--- src/rtl/piso_serializer.sv ---
// Parallel-in/serial-out shifter with valid/ready load and bit strobe.
// Back-to-back words shift with no idle bit between them.
module piso_serializer #(
   parameter int   WIDTH      = 8,
   parameter bit   LSB_FIRST  = 1'b0,
   parameter logic IDLE_LEVEL = 1'b0
) (
   input  logic             clk,
   input  logic             rst,
   input  logic [WIDTH-1:0] in_data,
   input  logic             in_valid,
   output logic             in_ready,
   input  logic             ser_en,
   output logic             ser_out,
   output logic             ser_valid,
   output logic             busy,
   output logic             done
);

   localparam int CW = (WIDTH > 2) ? $clog2(WIDTH) : 1;
   localparam logic [CW-1:0] LAST = CW'(WIDTH - 1);

   typedef enum logic {
      IDLE,
      SHIFT
   } state_t;

   state_t           state;
   logic [WIDTH-1:0] sreg;
   logic [CW-1:0]    cnt;
   logic             last_bit;
   logic             accept;
   logic             exit_bit;
   logic [WIDTH-1:0] sreg_nxt;

   assign last_bit = ser_en && (cnt == LAST);
   assign in_ready = (state == IDLE) || (state == SHIFT && last_bit);
   assign accept   = in_valid && in_ready;
   assign busy     = (state == SHIFT);

   assign exit_bit = LSB_FIRST ? sreg[0] : sreg[WIDTH-1];
   assign sreg_nxt = LSB_FIRST ? {1'b0, sreg[WIDTH-1:1]}
                               : {sreg[WIDTH-2:0], 1'b0};

   always_ff @(posedge clk) begin
      if (rst) begin
         state     <= IDLE;
         sreg      <= '0;
         cnt       <= '0;
         ser_out   <= IDLE_LEVEL;
         ser_valid <= 1'b0;
         done      <= 1'b0;
      end else begin
         unique case (state)
            IDLE: begin
               ser_out   <= IDLE_LEVEL;
               ser_valid <= 1'b0;
               done      <= 1'b0;
               if (accept) begin
                  sreg  <= in_data;
                  cnt   <= '0;
                  state <= SHIFT;
               end
            end
            SHIFT: begin
               if (ser_en) begin
                  ser_out   <= exit_bit;
                  ser_valid <= 1'b1;
                  if (cnt == LAST) begin
                     done <= 1'b1;
                     // reload on the last bit keeps the link gap-free
                     if (accept) begin
                        sreg <= in_data;
                        cnt  <= '0;
                     end else begin
                        sreg  <= sreg_nxt;
                        cnt   <= '0;
                        state <= IDLE;
                     end
                  end else begin
                     sreg <= sreg_nxt;
                     cnt  <= cnt + CW'(1);
                     done <= 1'b0;
                  end
               end else begin
                  ser_valid <= 1'b0;
                  done      <= 1'b0;
               end
            end
            default: state <= IDLE;
         endcase
      end
   end

endmodule

--- config.mk ---
export PLATFORM = ihp-sg13g2
export DESIGN_NAME = piso_serializer
export DESIGN_NICKNAME = d
export VERILOG_FILES = /design/src/rtl/piso_serializer.sv
export SDC_FILE = /design/constraint.sdc
export NUM_CORES = 1
export LEC_CHECK = 0
export ABC_AREA = 1
export BUFFER_PORTS_ARGS = -buffer_cell sg13g2_buf_2
export CAP_MARGIN = 20
export CORE_AREA = 24 24 87 90
export CTS_BUF_LIST = sg13g2_buf_8
export DETAILED_ROUTE_END_ITERATION = 10
export DIE_AREA = 0 0 111 114
export HOLD_SLACK_MARGIN = 0.03
export REMOVE_ABC_BUFFERS = 1
export SLEW_MARGIN = 30
export SYNTH_ARGS = -nofsm -noshare
export SYNTH_HDL_FRONTEND = slang
export SYNTH_SLANG_ARGS = --single-unit
export TNS_END_PERCENT = 20
--- constraint.sdc ---
create_clock -name clk -period 1.9 [get_ports clk]
set_input_delay 0.095 -clock clk [delete_from_list [all_inputs] [get_ports clk]]
set_output_delay 0.095 -clock clk [all_outputs]
set_load 0.005 [all_outputs]
=== Yosys cells after proc, flatten, opt, wreduce, memory -nomap -nowiden ===
Index checks and enable logic that the tools add are counted.

* Word-level logic and storage cells: 36
* Input bits: 12
* Output and inout bits: 5
* Register bits after elaboration: 15

* Reductions and logical operators: 5
* Mux-type cells: 20
* Add/subtract/negate cells: 1
* Bitwise gates (word level): 1
* Eq/ne operators: 3

{| class="wikitable"
|+ Operator list
! kind !! count
|-
| 8-bit 2-to-1 mux || 4
|-
| 8-bit case mux with 2 select lines || 1
|-
| 3-bit 2-to-1 mux || 3
|-
| 1-bit case mux with 2 select lines || 4
|-
| 1-bit 2-to-1 mux || 7
|-
| 3-bit case mux with 2 select lines || 1
|-
| 2-bit inequality test (second input constant) || 2
|-
| 3-bit by 1-bit adder with 3-bit output (second input constant) || 1
|-
| 3-bit equality test (second input constant) || 1
|-
| 1-bit logical AND || 3
|-
| 2-bit AND reduction || 1
|-
| 1-bit logical OR || 1
|-
| 1-bit inverter || 1
|}

=== Logic depth before layout (Yosys ltp) ===
Gate-level depths: netlist of the first run.

* Depth after elaboration: 9
* Gate-level depth with buffers: 8
* Depth with buffers taken out: 7

=== Worst setup path after synthesis of the first run ===
OpenSTA, ideal clock, no wires.

* Path type: flip-flop to flip-flop
* Start: register state (netlist: busy)
* End: register sreg[0]
* Buffers on the path: 1
* Period minus slack after synthesis: 0.851 ns
* Arrival: 0.728 ns
* Setup slack: 1.049 ns
* Setup time: 0.123 ns
* Cell stages (with the launch flop): 7
* Required time: 1.777 ns
* Cells stage by stage: dfrbpq_1 -> inv_1 -> a21oi_2 -> inv_4 -> buf_8 -> o21ai_1 -> a21oi_1

* Cells in the longest elaborated chain, start to end: 7
* Elaborated cells between the ends (all ways): 11
* Those cells by class: eq/ne (2); mux (4); bitwise (1); reduce/logical (4)

{| class="wikitable"
|+ Ends and longest elaborated chain
! item !! line !! RTL
|-
| start: declaration || 28 || <nowiki>state_t state;</nowiki>
|-
| start signal: assignment || 47 || <nowiki>state <= IDLE;</nowiki>
|-
| start signal: assignment || 62 || <nowiki>state <= SHIFT;</nowiki>
|-
| start signal: assignment || 78 || <nowiki>state <= IDLE;</nowiki>
|-
| 1-bit logical AND or 1-bit inverter (tied branches) || - ||
|-
| 1-bit logical OR || 37 || <nowiki>assign in_ready = (state == IDLE) || (state == SHIFT && last_bit);</nowiki>
|-
| 1-bit logical AND || 38 || <nowiki>assign accept = in_valid && in_ready;</nowiki>
|-
| 8-bit 2-to-1 mux || 72 || <nowiki>if (accept) begin</nowiki>
|-
| 8-bit 2-to-1 mux || 69 || <nowiki>if (cnt == LAST) begin</nowiki>
|-
| 8-bit 2-to-1 mux || 66 || <nowiki>if (ser_en) begin</nowiki>
|-
| 8-bit case mux with 2 select lines || 54 || <nowiki>unique case (state)</nowiki>
|-
| end signal: assignment || 60 || <nowiki>sreg <= in_data;</nowiki>
|-
| end signal: assignment || 73 || <nowiki>sreg <= in_data;</nowiki>
|-
| end signal: assignment || 76 || <nowiki>sreg <= sreg_nxt;</nowiki>
|-
| end: declaration || 29 || <nowiki>logic [WIDTH-1:0] sreg;</nowiki>
|}

Several ways; a longest one is shown, not always the timed one. The select of a mux whose other input is x is not followed.
A chain may end at the register's enable or synchronous reset.

=== Worst setup path after layout of the first run ===
* Start: register cnt[0]
* End: register sreg[4]

* Cells in the longest elaborated chain, start to end: 9
* Elaborated cells between the ends (all ways): 11
* Those cells by class: eq/ne (2); mux (4); reduce/logical (5)

{| class="wikitable"
|+ Ends and longest elaborated chain
! item !! line !! RTL
|-
| start: declaration || 30 || <nowiki>logic [CW-1:0] cnt;</nowiki>
|-
| start signal: assignment || 82 || <nowiki>cnt <= cnt + CW'(1);</nowiki>
|-
| 3-bit equality test * || 36, 69 ||
|-
| 1-bit logical AND || 36 || <nowiki>assign last_bit = ser_en && (cnt == LAST);</nowiki>
|-
| 1-bit logical AND || 37 ||
|-
| 1-bit logical OR || 37 ||
|-
| 1-bit logical AND || 38 ||
|-
| 8-bit 2-to-1 mux || 72 ||
|-
| 8-bit 2-to-1 mux || 69 ||
|-
| 8-bit 2-to-1 mux || 66 ||
|-
| 8-bit case mux with 2 select lines || 54 ||
|}

Mark *: on every way between the ends. The rest lies on a longest branch, timed or not. The select of a mux whose other input is x is not followed.

==> results of run 1 <==
-- cell families after synthesis --
logic type | share of synthesized area (%)
buf+inv | 8.04
other cells | 0.487
simple gates | 30.8
flops | 49.3
compound gates | 11.3
-- area by class of cell --
type                       instances  area (µm²)  share of cell area [%]
inverter                          15        88.9                    4.77
tie                               15         109                    5.84
clock buffer                       5         118                    6.32
multi-input combinational         68         628                    33.7
sequential                        15         735                    39.4
timing repair buffer              21         181                    9.73
clock inverter                     1        5.44                   0.292
-- final timing paths --
check	cells past startpoint	to	startpoint	slack (ns)
setup / recovery	8	sreg[4]$_SDFFE_PP0P_	cnt[0]$_SDFFE_PP0P_	0.84
setup reg to reg	8	sreg[4]$_SDFFE_PP0P_	cnt[0]$_SDFFE_PP0P_	0.84
hold / removal	3	sreg[0]$_SDFFE_PP0P_	in_data[0]	0.15
hold reg to reg	2	cnt[2]$_SDFFE_PP0P_	cnt[2]$_SDFFE_PP0P_	0.29
-- worst min-delay path: stages --
cell	delay, ns
buf_2	0.06
nand3_1	0.04
a21oi_1	0.05
-- flip-flops by register name, summed over array words and instances, names as in the netlist --
signal / count
cnt: 3
sreg: 8
ser_out: 1
busy: 1
ser_valid: 1
done: 1
-- cell usage after synthesis --
library cell and count:
nand3_1 10, nor2_1 5, nor3_1 1, nor2b_1 9, a21oi_2 1, o21ai_1 4, buf_1 1, nand2_1 11
dfrbpq_1 15, nor2b_2 5, inv_2 1, buf_8 1, inv_1 13, inv_4 1, tiehi 1, nand2_2 9
a21oi_1 13
-- power groups by stage --
stage | sequential [µW] | clock, µW | combinational [µW]
final | 462 | 282 | 88.7
after global routing | 464 | 305 | 100
after CTS | 462 | 289 | 89.4
after detailed placement | 465 | 0 | 88.8
after global placement | 465 | 0 | 87.8
after floorplan | 463 | 0 | 60.6
-- stage by stage --
stage | util [%] | instance area (µm²)
after floorplan | - | 1560
after global placement | 45.8 | 1740
after global routing | 49.0 | 1870
after CTS | 49.0 | 1870
after detailed placement | 45.8 | 1740
final | 49.0 | 1870
-- routing by layer --
layer   global-route usage [%]  up-vias  wire [µm]
Metal1                       -      393          -
Metal4                       0        0         14
Metal5                       0        -          0
Metal3                    5.66        4       1220
Metal2                    8.33      286       1460
==> out/qor.yml, run 1 <==
status: "finished clean"
fillers: 236
maxCapViolations: 0
fmax_mhz: 944
h-tree-depth: 2
insertedDiodeCount: 0
grt_setup_unrepaired: "false"
crit_top_cell: "nand2_2"
cts_setup_buffers: 0
num_rows: 16
cts_sinks: 15
drc_errors: 0
holdWs_ns: 0.146
power.internal_uw: 689
min_period_ns: 1.06
crit_family: "simple AND/OR/NAND/NOR gates"
dp_slack_ns: 0.847
initial_core_util_pct: 39.2
synth_area_per_cell_um2: 14.7
cts_tree: "done"
grt_antenna_before_repair: 0
synth.largest_area_cell: "dfrbpq_1"
fin_tns_setup_ns: 0
nWellTaps: 0
grt_pass1_vias: 745
endpoint_kind: "register"
final_cell_mix: "buf_2, dfrbpq_1, tiehi, inv_1, a21oi_1"
p_leak_uw: 0.130
numPortBuffers: 16
irDropWorstVdd_mv: 2.48
start_kind: "register"
finalSetupViolations: 0
path_max_fanout: 8
power_frac_clock_pct: 33.9
io_pins: 17
max_stage_delay_ns: 0.22
cts_resized: 0
maxSlewHeadroom_pct: 92.8
worstPathRequired_ns: 1.92
grt_max_degree: 9
final_common_cell: "buf_2"
layout_setup_ws_ns: 0.841
synth_area_leaders: "dfrbpq_1, a21oi_1, nand2_2, nand3_1, nor2b_1"
die_width_um: 111
worstPathArrival_ns: 1.08
numCtsBuffers: 5
grt_pass1_wl_um: 4480
clk_latency_ns: 0.14
switching_share_pct: 17.3
ys_types: 17
grt_usage_pct: 3.41
power.total_uw: 833
placed_cells: 134
dr.pass1.iters: 3
core_area_mm2: 0.00380
finalHoldViolCount: 0
wl_per_cell_um: 19.3
overflow: 0
num_vias: 683
drtIter0Drc: 34
ys_ff_latch: 15
vias_per_cell: 4.88
synthCells: 101
fin_nets: 153
worstMarginPinSlew_ns: 0.181
powerDensity_mw_per_mm2: 447
root_buffer: "buf_8"
hp-class: "primary input to register"
synth_top_area_share_pct: 49.3
period_share_pct: 55.7
final_cells: 140
p_seq_share_pct: 55.5
critPathBufInv: 1
skew_ns: 0.00123
clk_path_buf_depth: 2
areaGrowthSynthToFinish_pct: 25.2
combPwrFrac_pct: 10.6
path_class: "register to register"
gp_congestion: 0.508
hpwl_um: 2200
antenna_left: 0
clkTransAtPathRegs_ns: 0.02
netSwitchingPower_uw: 144
cp_slowest_cell: "dfrbpq_1"
finalWirelength_um: 2700
drv_slew: 0
dieHeight_um: 114
ys_warn_count: 1
drive_gt1_share_pct: 27.1
die_area_mm2: 0.0127
holdBufCountCts: 0
syn_area_mm2: 0.00149
drv_fanout: 0
yosysSeqAreaShare_pct: 49.3
critical_path.cell_chain: "nand3_1, nand2_2, buf_1, nand2_2, nand2_1, nand2_2, nor2b_2, nor2b_1"
Power figures use the tool's default switching activity.
==> run 2, diff against run 1 <==
- clock period: 1.9 -> 1 ns (I/O delays scaled with it)
==> out/qor.yml, run 2 (synthesis gave the netlist of run 1 again) <==
placed_area_mm2: 0.00177  # +1.5%
fin_nets: 155  # +1.3%
min_period_ns: 0.925  # -0.134 ns
areaGrowthSynthToFinish_pct: 27.6
gp_congestion: 0.499  # -1.8%
maxCapViolations: 0  # unchanged
drv_slew: 0  # unchanged
regMostFlops: "sreg"
dieHeight_um: 114  # unchanged
max_stage_delay_ns: 0.22  # about the same
grt_pass1_vias: 743  # -0.27%
initial_core_util_pct: 39.2  # unchanged
layout_setup_ws_ns: 0.0752  # -0.766 ns
start_kind: "register"
drive_gt1_share_pct: 29.6  # +2.4 points
path_class: "register to register"
grt_max_degree: 9  # unchanged
worstPathRequired_ns: 1.01  # -0.91 ns
numCtsBuffers: 5  # unchanged
cp_slowest_cell: "dfrbpq_1"
overflow: 0  # unchanged
drc_errors: 0  # unchanged
dr.pass1.iters: 4  # +1
critical_path.cell_chain: "nand3_1, nand2_2, buf_2, nand3_1, nor2b_2, nor2b_1"
r2r_setup_slack_ns: 0.08  # -0.77 ns
final_common_cell: "buf_2"
insertedDiodeCount: 0  # unchanged
period_share_pct: 92.5  # +37 points
finalHoldViolCount: 0  # unchanged
reg_top3: "sreg: 8 flops, cnt: 3 flops"
antenna_left: 0  # unchanged
drtIter0Drc: 27  # -21%
io_pins: 17  # unchanged
dp_slack_ns: 0.0592  # -0.788 ns
grt_pass1_wl_um: 4330  # -3.4%
root_buffer: "buf_8"
fmax_mhz: 1080  # +14%
die_width_um: 111  # unchanged
crit_family: "simple AND/OR/NAND/NOR gates"
num_rows: 16  # unchanged
clkTransAtPathRegs_ns: 0.02  # about the same
grt_usage_pct: 3.33  # -0.082 points
cts_tree: "done"
wl_per_cell_um: 19.0  # -1.3%
maxSlewHeadroom_pct: 95.5  # +2.7 points
vias_per_cell: 5.02  # +2.9%
finalSetupViolations: 0  # unchanged
irDropWorstVdd_mv: 4.44  # +79%
holdWs_ns: 0.0974  # -0.0483 ns
worstPathArrival_ns: 0.94  # -0.14 ns
path_max_fanout: 6  # -2
design_area_mm2: 0.00190  # +1.9%
final_core_util_pct: 50.0  # +0.95 points
h-tree-depth: 2  # unchanged
hpwl_um: 2210  # +0.43%
p_leak_uw: 0.127  # -2.6%
clk_path_buf_depth: 2  # unchanged
clk_latency_ns: 0.14  # about the same
largest_register_ffs: 8  # unchanged
endpoint_kind: "register"
nWellTaps: 0  # unchanged
skew_ns: 0.00143  # +0.000197 ns
die_area_mm2: 0.0127  # unchanged
worstMarginPinSlew_ns: 0.113  # -0.0684 ns
finalWirelength_um: 2700  # +0.15%
core_area_mm2: 0.00380  # unchanged
num_vias: 713  # +4.4%
drv_fanout: 0  # unchanged
final_cell_mix: "buf_2, tiehi, inv_1, dfrbpq_1, a21oi_1"
numPortBuffers: 16  # unchanged
status: "finished clean"
powerDensity_mw_per_mm2: 839  # +88%
grt_antenna_before_repair: 0  # unchanged
critPathBufInv: 1  # unchanged
crit_top_cell: "nand3_1"
cts_sinks: 15  # unchanged
hp-class: "primary input to register"
## run 2: changes by cell type in the layout (fill, tap and decap cells not counted)
cell and change:
buf_2 +2, buf_8 +1, dfrbpq_1 -1, buf_1 -1, dfrbpq_2 +1
## run 2: final timing paths
path,start,end,cells after the start
max,cnt[0]$_SDFFE_PP0P_,sreg[2]$_SDFFE_PP0P_,6
min reg2reg,cnt[2]$_SDFFE_PP0P_,cnt[2]$_SDFFE_PP0P_,2
min,in_data[0],sreg[0]$_SDFFE_PP0P_,3
max reg2reg,cnt[0]$_SDFFE_PP0P_,sreg[2]$_SDFFE_PP0P_,6
## run 2: report_power, final
| part | internal (µW) | switching (µW) |
|---|---|---|
| Combinational | 84.3 | 94.8 |
| Sequential | 864 | 15.2 |
| Clock | 370 | 167 |
| Total | 1320 | 277 |
## run 2: timing repair
action,CTS,global route
hold buffers,0,0
endpoints found under the setup margin,0,5
gates resized for setup,0,2
setup buffers,0,1
## run 2: cell type report
cell class | instances | area, µm²
clock buffers | 5 | 118
clock inverters | 1 | 5.44
fillers | 238 | 1900
inverters | 15 | 88.9
multi-input cells | 68 | 628
flip-flops and latches | 15 | 737
tie cells | 15 | 109
repair buffers | 23 | 216
## run 2: per-stage QoR
| step | instances | total power, µW | TNS (ns) |
|---|---|---|---|
| after floorplan | 113 | 995 | 0 |
| after global placement | 135 | 1060 | 0 |
| after detailed placement | 135 | 1060 | 0 |
| after CTS | 141 | 1610 | 0 |
| after global routing | 142 | 1670 | -0.0118 |
| final | 142 | 1590 | 0 |
## run 2: worst register-to-register path: stages (launching register included)
cell      delay, ns
dfrbpq_1       0.22
nand3_1        0.15
nand2_2        0.09
buf_2          0.12
nand3_1        0.08
nor2b_2        0.10
nor2b_1        0.05
## run 2: layer usage
metal	routed length, µm	up-vias	track usage (%)	share of wire [%]
Metal1	-	401	-	-
Metal2	1410	300	7.94	52
Metal3	1250	12	5.66	46
Metal4	33	0	0	1.2
Metal5	0	-	0	0
==> run 3, diff against run 2 <==
- BUFFER_PORTS_ARGS: -buffer_cell sg13g2_buf_2 -> not set
- DONT_BUFFER_PORTS: not set -> 1
- GPL_TIMING_DRIVEN: not set -> 0
- RECOVER_POWER: not set -> 25
==> out/qor.yml, run 3 (synthesis gave the netlist of run 1 again) <==
status: "finished clean"
p_seq_share_pct: 55.0  # about the same
crit_family: "buffers and inverters"
clk_path_buf_depth: 2  # unchanged
final_cell_mix: "tiehi, inv_1, a21oi_1, dfrbpq_1, nand2_1"
hp-class: "primary input to register"
max_stage_delay_ns: 0.23  # about the same
maxCapViolations: 0  # unchanged
overflow: 0  # unchanged
powerDensity_mw_per_mm2: 852  # +1.6%
finalSetupViolations: 0  # unchanged
netSwitchingPower_uw: 278  # +0.45%
dr.pass1.iters: 4  # unchanged
clkTransAtPathRegs_ns: 0.02  # about the same
areaGrowthSynthToFinish_pct: 26.1
root_buffer: "buf_8"
period_share_pct: 91.8  # -0.66 points
grt_pass1_wl_um: 4460  # +3.2%
numCtsBuffers: 5  # unchanged
largest_register_ffs: 8  # unchanged
initial_core_util_pct: 39.2  # unchanged
drc_errors: 0  # unchanged
irDropWorstVdd_mv: 3.79  # -15%
reg_top3: "sreg: 8 flops, cnt: 3 flops"
endpoint_kind: "register"
hpwl_um: 2080  # -5.8%
h-tree-depth: 2  # unchanged
path_class: "register to register"
path_max_fanout: 8  # +2
cp_slowest_cell: "dfrbpq_2"
skew_ns: 0.00194  # +0.000511 ns
combPwrFrac_pct: 11.3  # about the same
numPortBuffers: 0  # -16
grt_pass1_vias: 715  # -3.8%
cts_tree: "done"
worstPathRequired_ns: 1.02  # about the same
p_leak_uw: 0.128  # +0.66%
fmax_mhz: 1090  # +0.72%
num_rows: 16  # unchanged
finalWirelength_um: 2810  # +3.9%
power_frac_clock_pct: 33.7  # about the same
drv_slew: 0  # unchanged
gp_congestion: 0.498  # -0.30%
fin_nets: 144  # -7.1%
num_vias: 672  # -5.8%
power.internal_uw: 1320  # +0.32%
min_period_ns: 0.918  # -0.00658 ns
clk_latency_ns: 0.14  # about the same
final_core_util_pct: 49.4  # -0.62 points
die_area_mm2: 0.0127  # unchanged
grt_usage_pct: 3.39  # +0.066 points
final_cells: 131  # -7.7%
worstMarginPinSlew_ns: 0.151  # +0.0379 ns
io_pins: 17  # unchanged
die_width_um: 111  # unchanged
antenna_left: 0  # unchanged
regMostFlops: "sreg"
crit_top_cell: "nor2b_1"
critical_path.cell_chain: "nand2_2, inv_2, a21oi_2, buf_8, inv_4, buf_4, nand2_1, nor2b_1, nor2b_1"
fillers: 240  # +0.84%
nWellTaps: 0  # unchanged
vias_per_cell: 5.13  # +2.2%
final_common_cell: "tiehi"
start_kind: "register"
dieHeight_um: 114  # unchanged
maxSlewHeadroom_pct: 94.0  # -1.5 points
critPathBufInv: 4  # +3
drive_gt1_share_pct: 22.9  # -6.7 points
grt_antenna_before_repair: 0  # unchanged
drtIter0Drc: 43  # +59%
cts_sinks: 15  # unchanged
drv_fanout: 0  # unchanged
wl_per_cell_um: 21.4  # +13%
placed_cells: 118  # -13%
insertedDiodeCount: 0  # unchanged
worstPathArrival_ns: 0.94  # about the same
core_area_mm2: 0.00380  # unchanged
switching_share_pct: 17.4  # +0.018 points
finalHoldViolCount: 0  # unchanged
grt_max_degree: 9  # unchanged
## run 3: cell types whose count changed in the layout (fill, tap and decap cells not counted), sizes merged
cell,delta
dlygate4sd2,+1
buf,-17
dlygate4sd3,+5
## run 3: cell type report
cell class | count | area [µm²] | area share, %
clock buffers | 5 | 118 | 6.28
clock inverters | 1 | 5.44 | 0.290
repair buffers | 12 | 183 | 9.76
flip-flops and latches | 15 | 738 | 39.3
tie cells | 15 | 109 | 5.80
multi-input cells | 68 | 635 | 33.8
inverters | 15 | 88.9 | 4.73
## run 3: path summary, 6_finish.rpt
kind                            start  depth (start not counted)                    to  slack (ns)
hold / removal                    rst                          2  sreg[2]$_SDFFE_PP0P_        0.03
setup reg to reg      busy$_SDFF_PP0_                          9  sreg[1]$_SDFFE_PP0P_        0.08
setup / recovery      busy$_SDFF_PP0_                          9  sreg[1]$_SDFFE_PP0P_        0.08
hold reg to reg   cnt[2]$_SDFFE_PP0P_                          2   cnt[2]$_SDFFE_PP0P_        0.29
## run 3: metrics by stage
step | setup TNS, ns | setup slack (ns) | power (µW) | hold WS [ns] | area (µm²)
after floorplan | 0 | 0.178 | 995 | 0.103 | 1560
after global placement | -0.0203 | -0.0164 | 1020 | 0.113 | 1560
after detailed placement | -1.61 | -0.186 | 1030 | 0.111 | 1600
after CTS | 0 | 0.0142 | 1600 | 0.0302 | 1840
after global routing | -0.00479 | -0.00256 | 1670 | 0.0442 | 1880
final | 0 | 0.0818 | 1600 | 0.0339 | 1880
## run 3: layer usage
metal,part of all wire [%],global-route usage (%),wire [µm],vias to the layer above
Metal1,-,-,-,380
Metal2,55,8.52,1540,286
Metal3,44,5.46,1240,6
Metal4,1.1,0,31,0
Metal5,0,0,0,-
## run 3: worst register-to-register path, stage by stage (launching register included)
cell	delay, ns
dfrbpq_2	0.23
nand2_2	0.07
inv_2	0.04
a21oi_2	0.05
buf_8	0.11
inv_4	0.03
buf_4	0.10
nand2_1	0.07
nor2b_1	0.06
nor2b_1	0.04
## run 3: power groups by stage
stage,Combinational [µW],Clock (µW),Sequential [µW]
floorplan,115,0,880
global placement,135,0,884
detailed placement,146,0,885
CTS,169,551,880
global route,203,579,884
finish,180,539,881
## run 3: what timing repair did
action                     CTS  global route
setup endpoints to repair   13            13
hold endpoints to repair     7             0
hold buffers                 6             0
resized for setup            6             8
pin swaps                    1             1
setup buffers                1             0
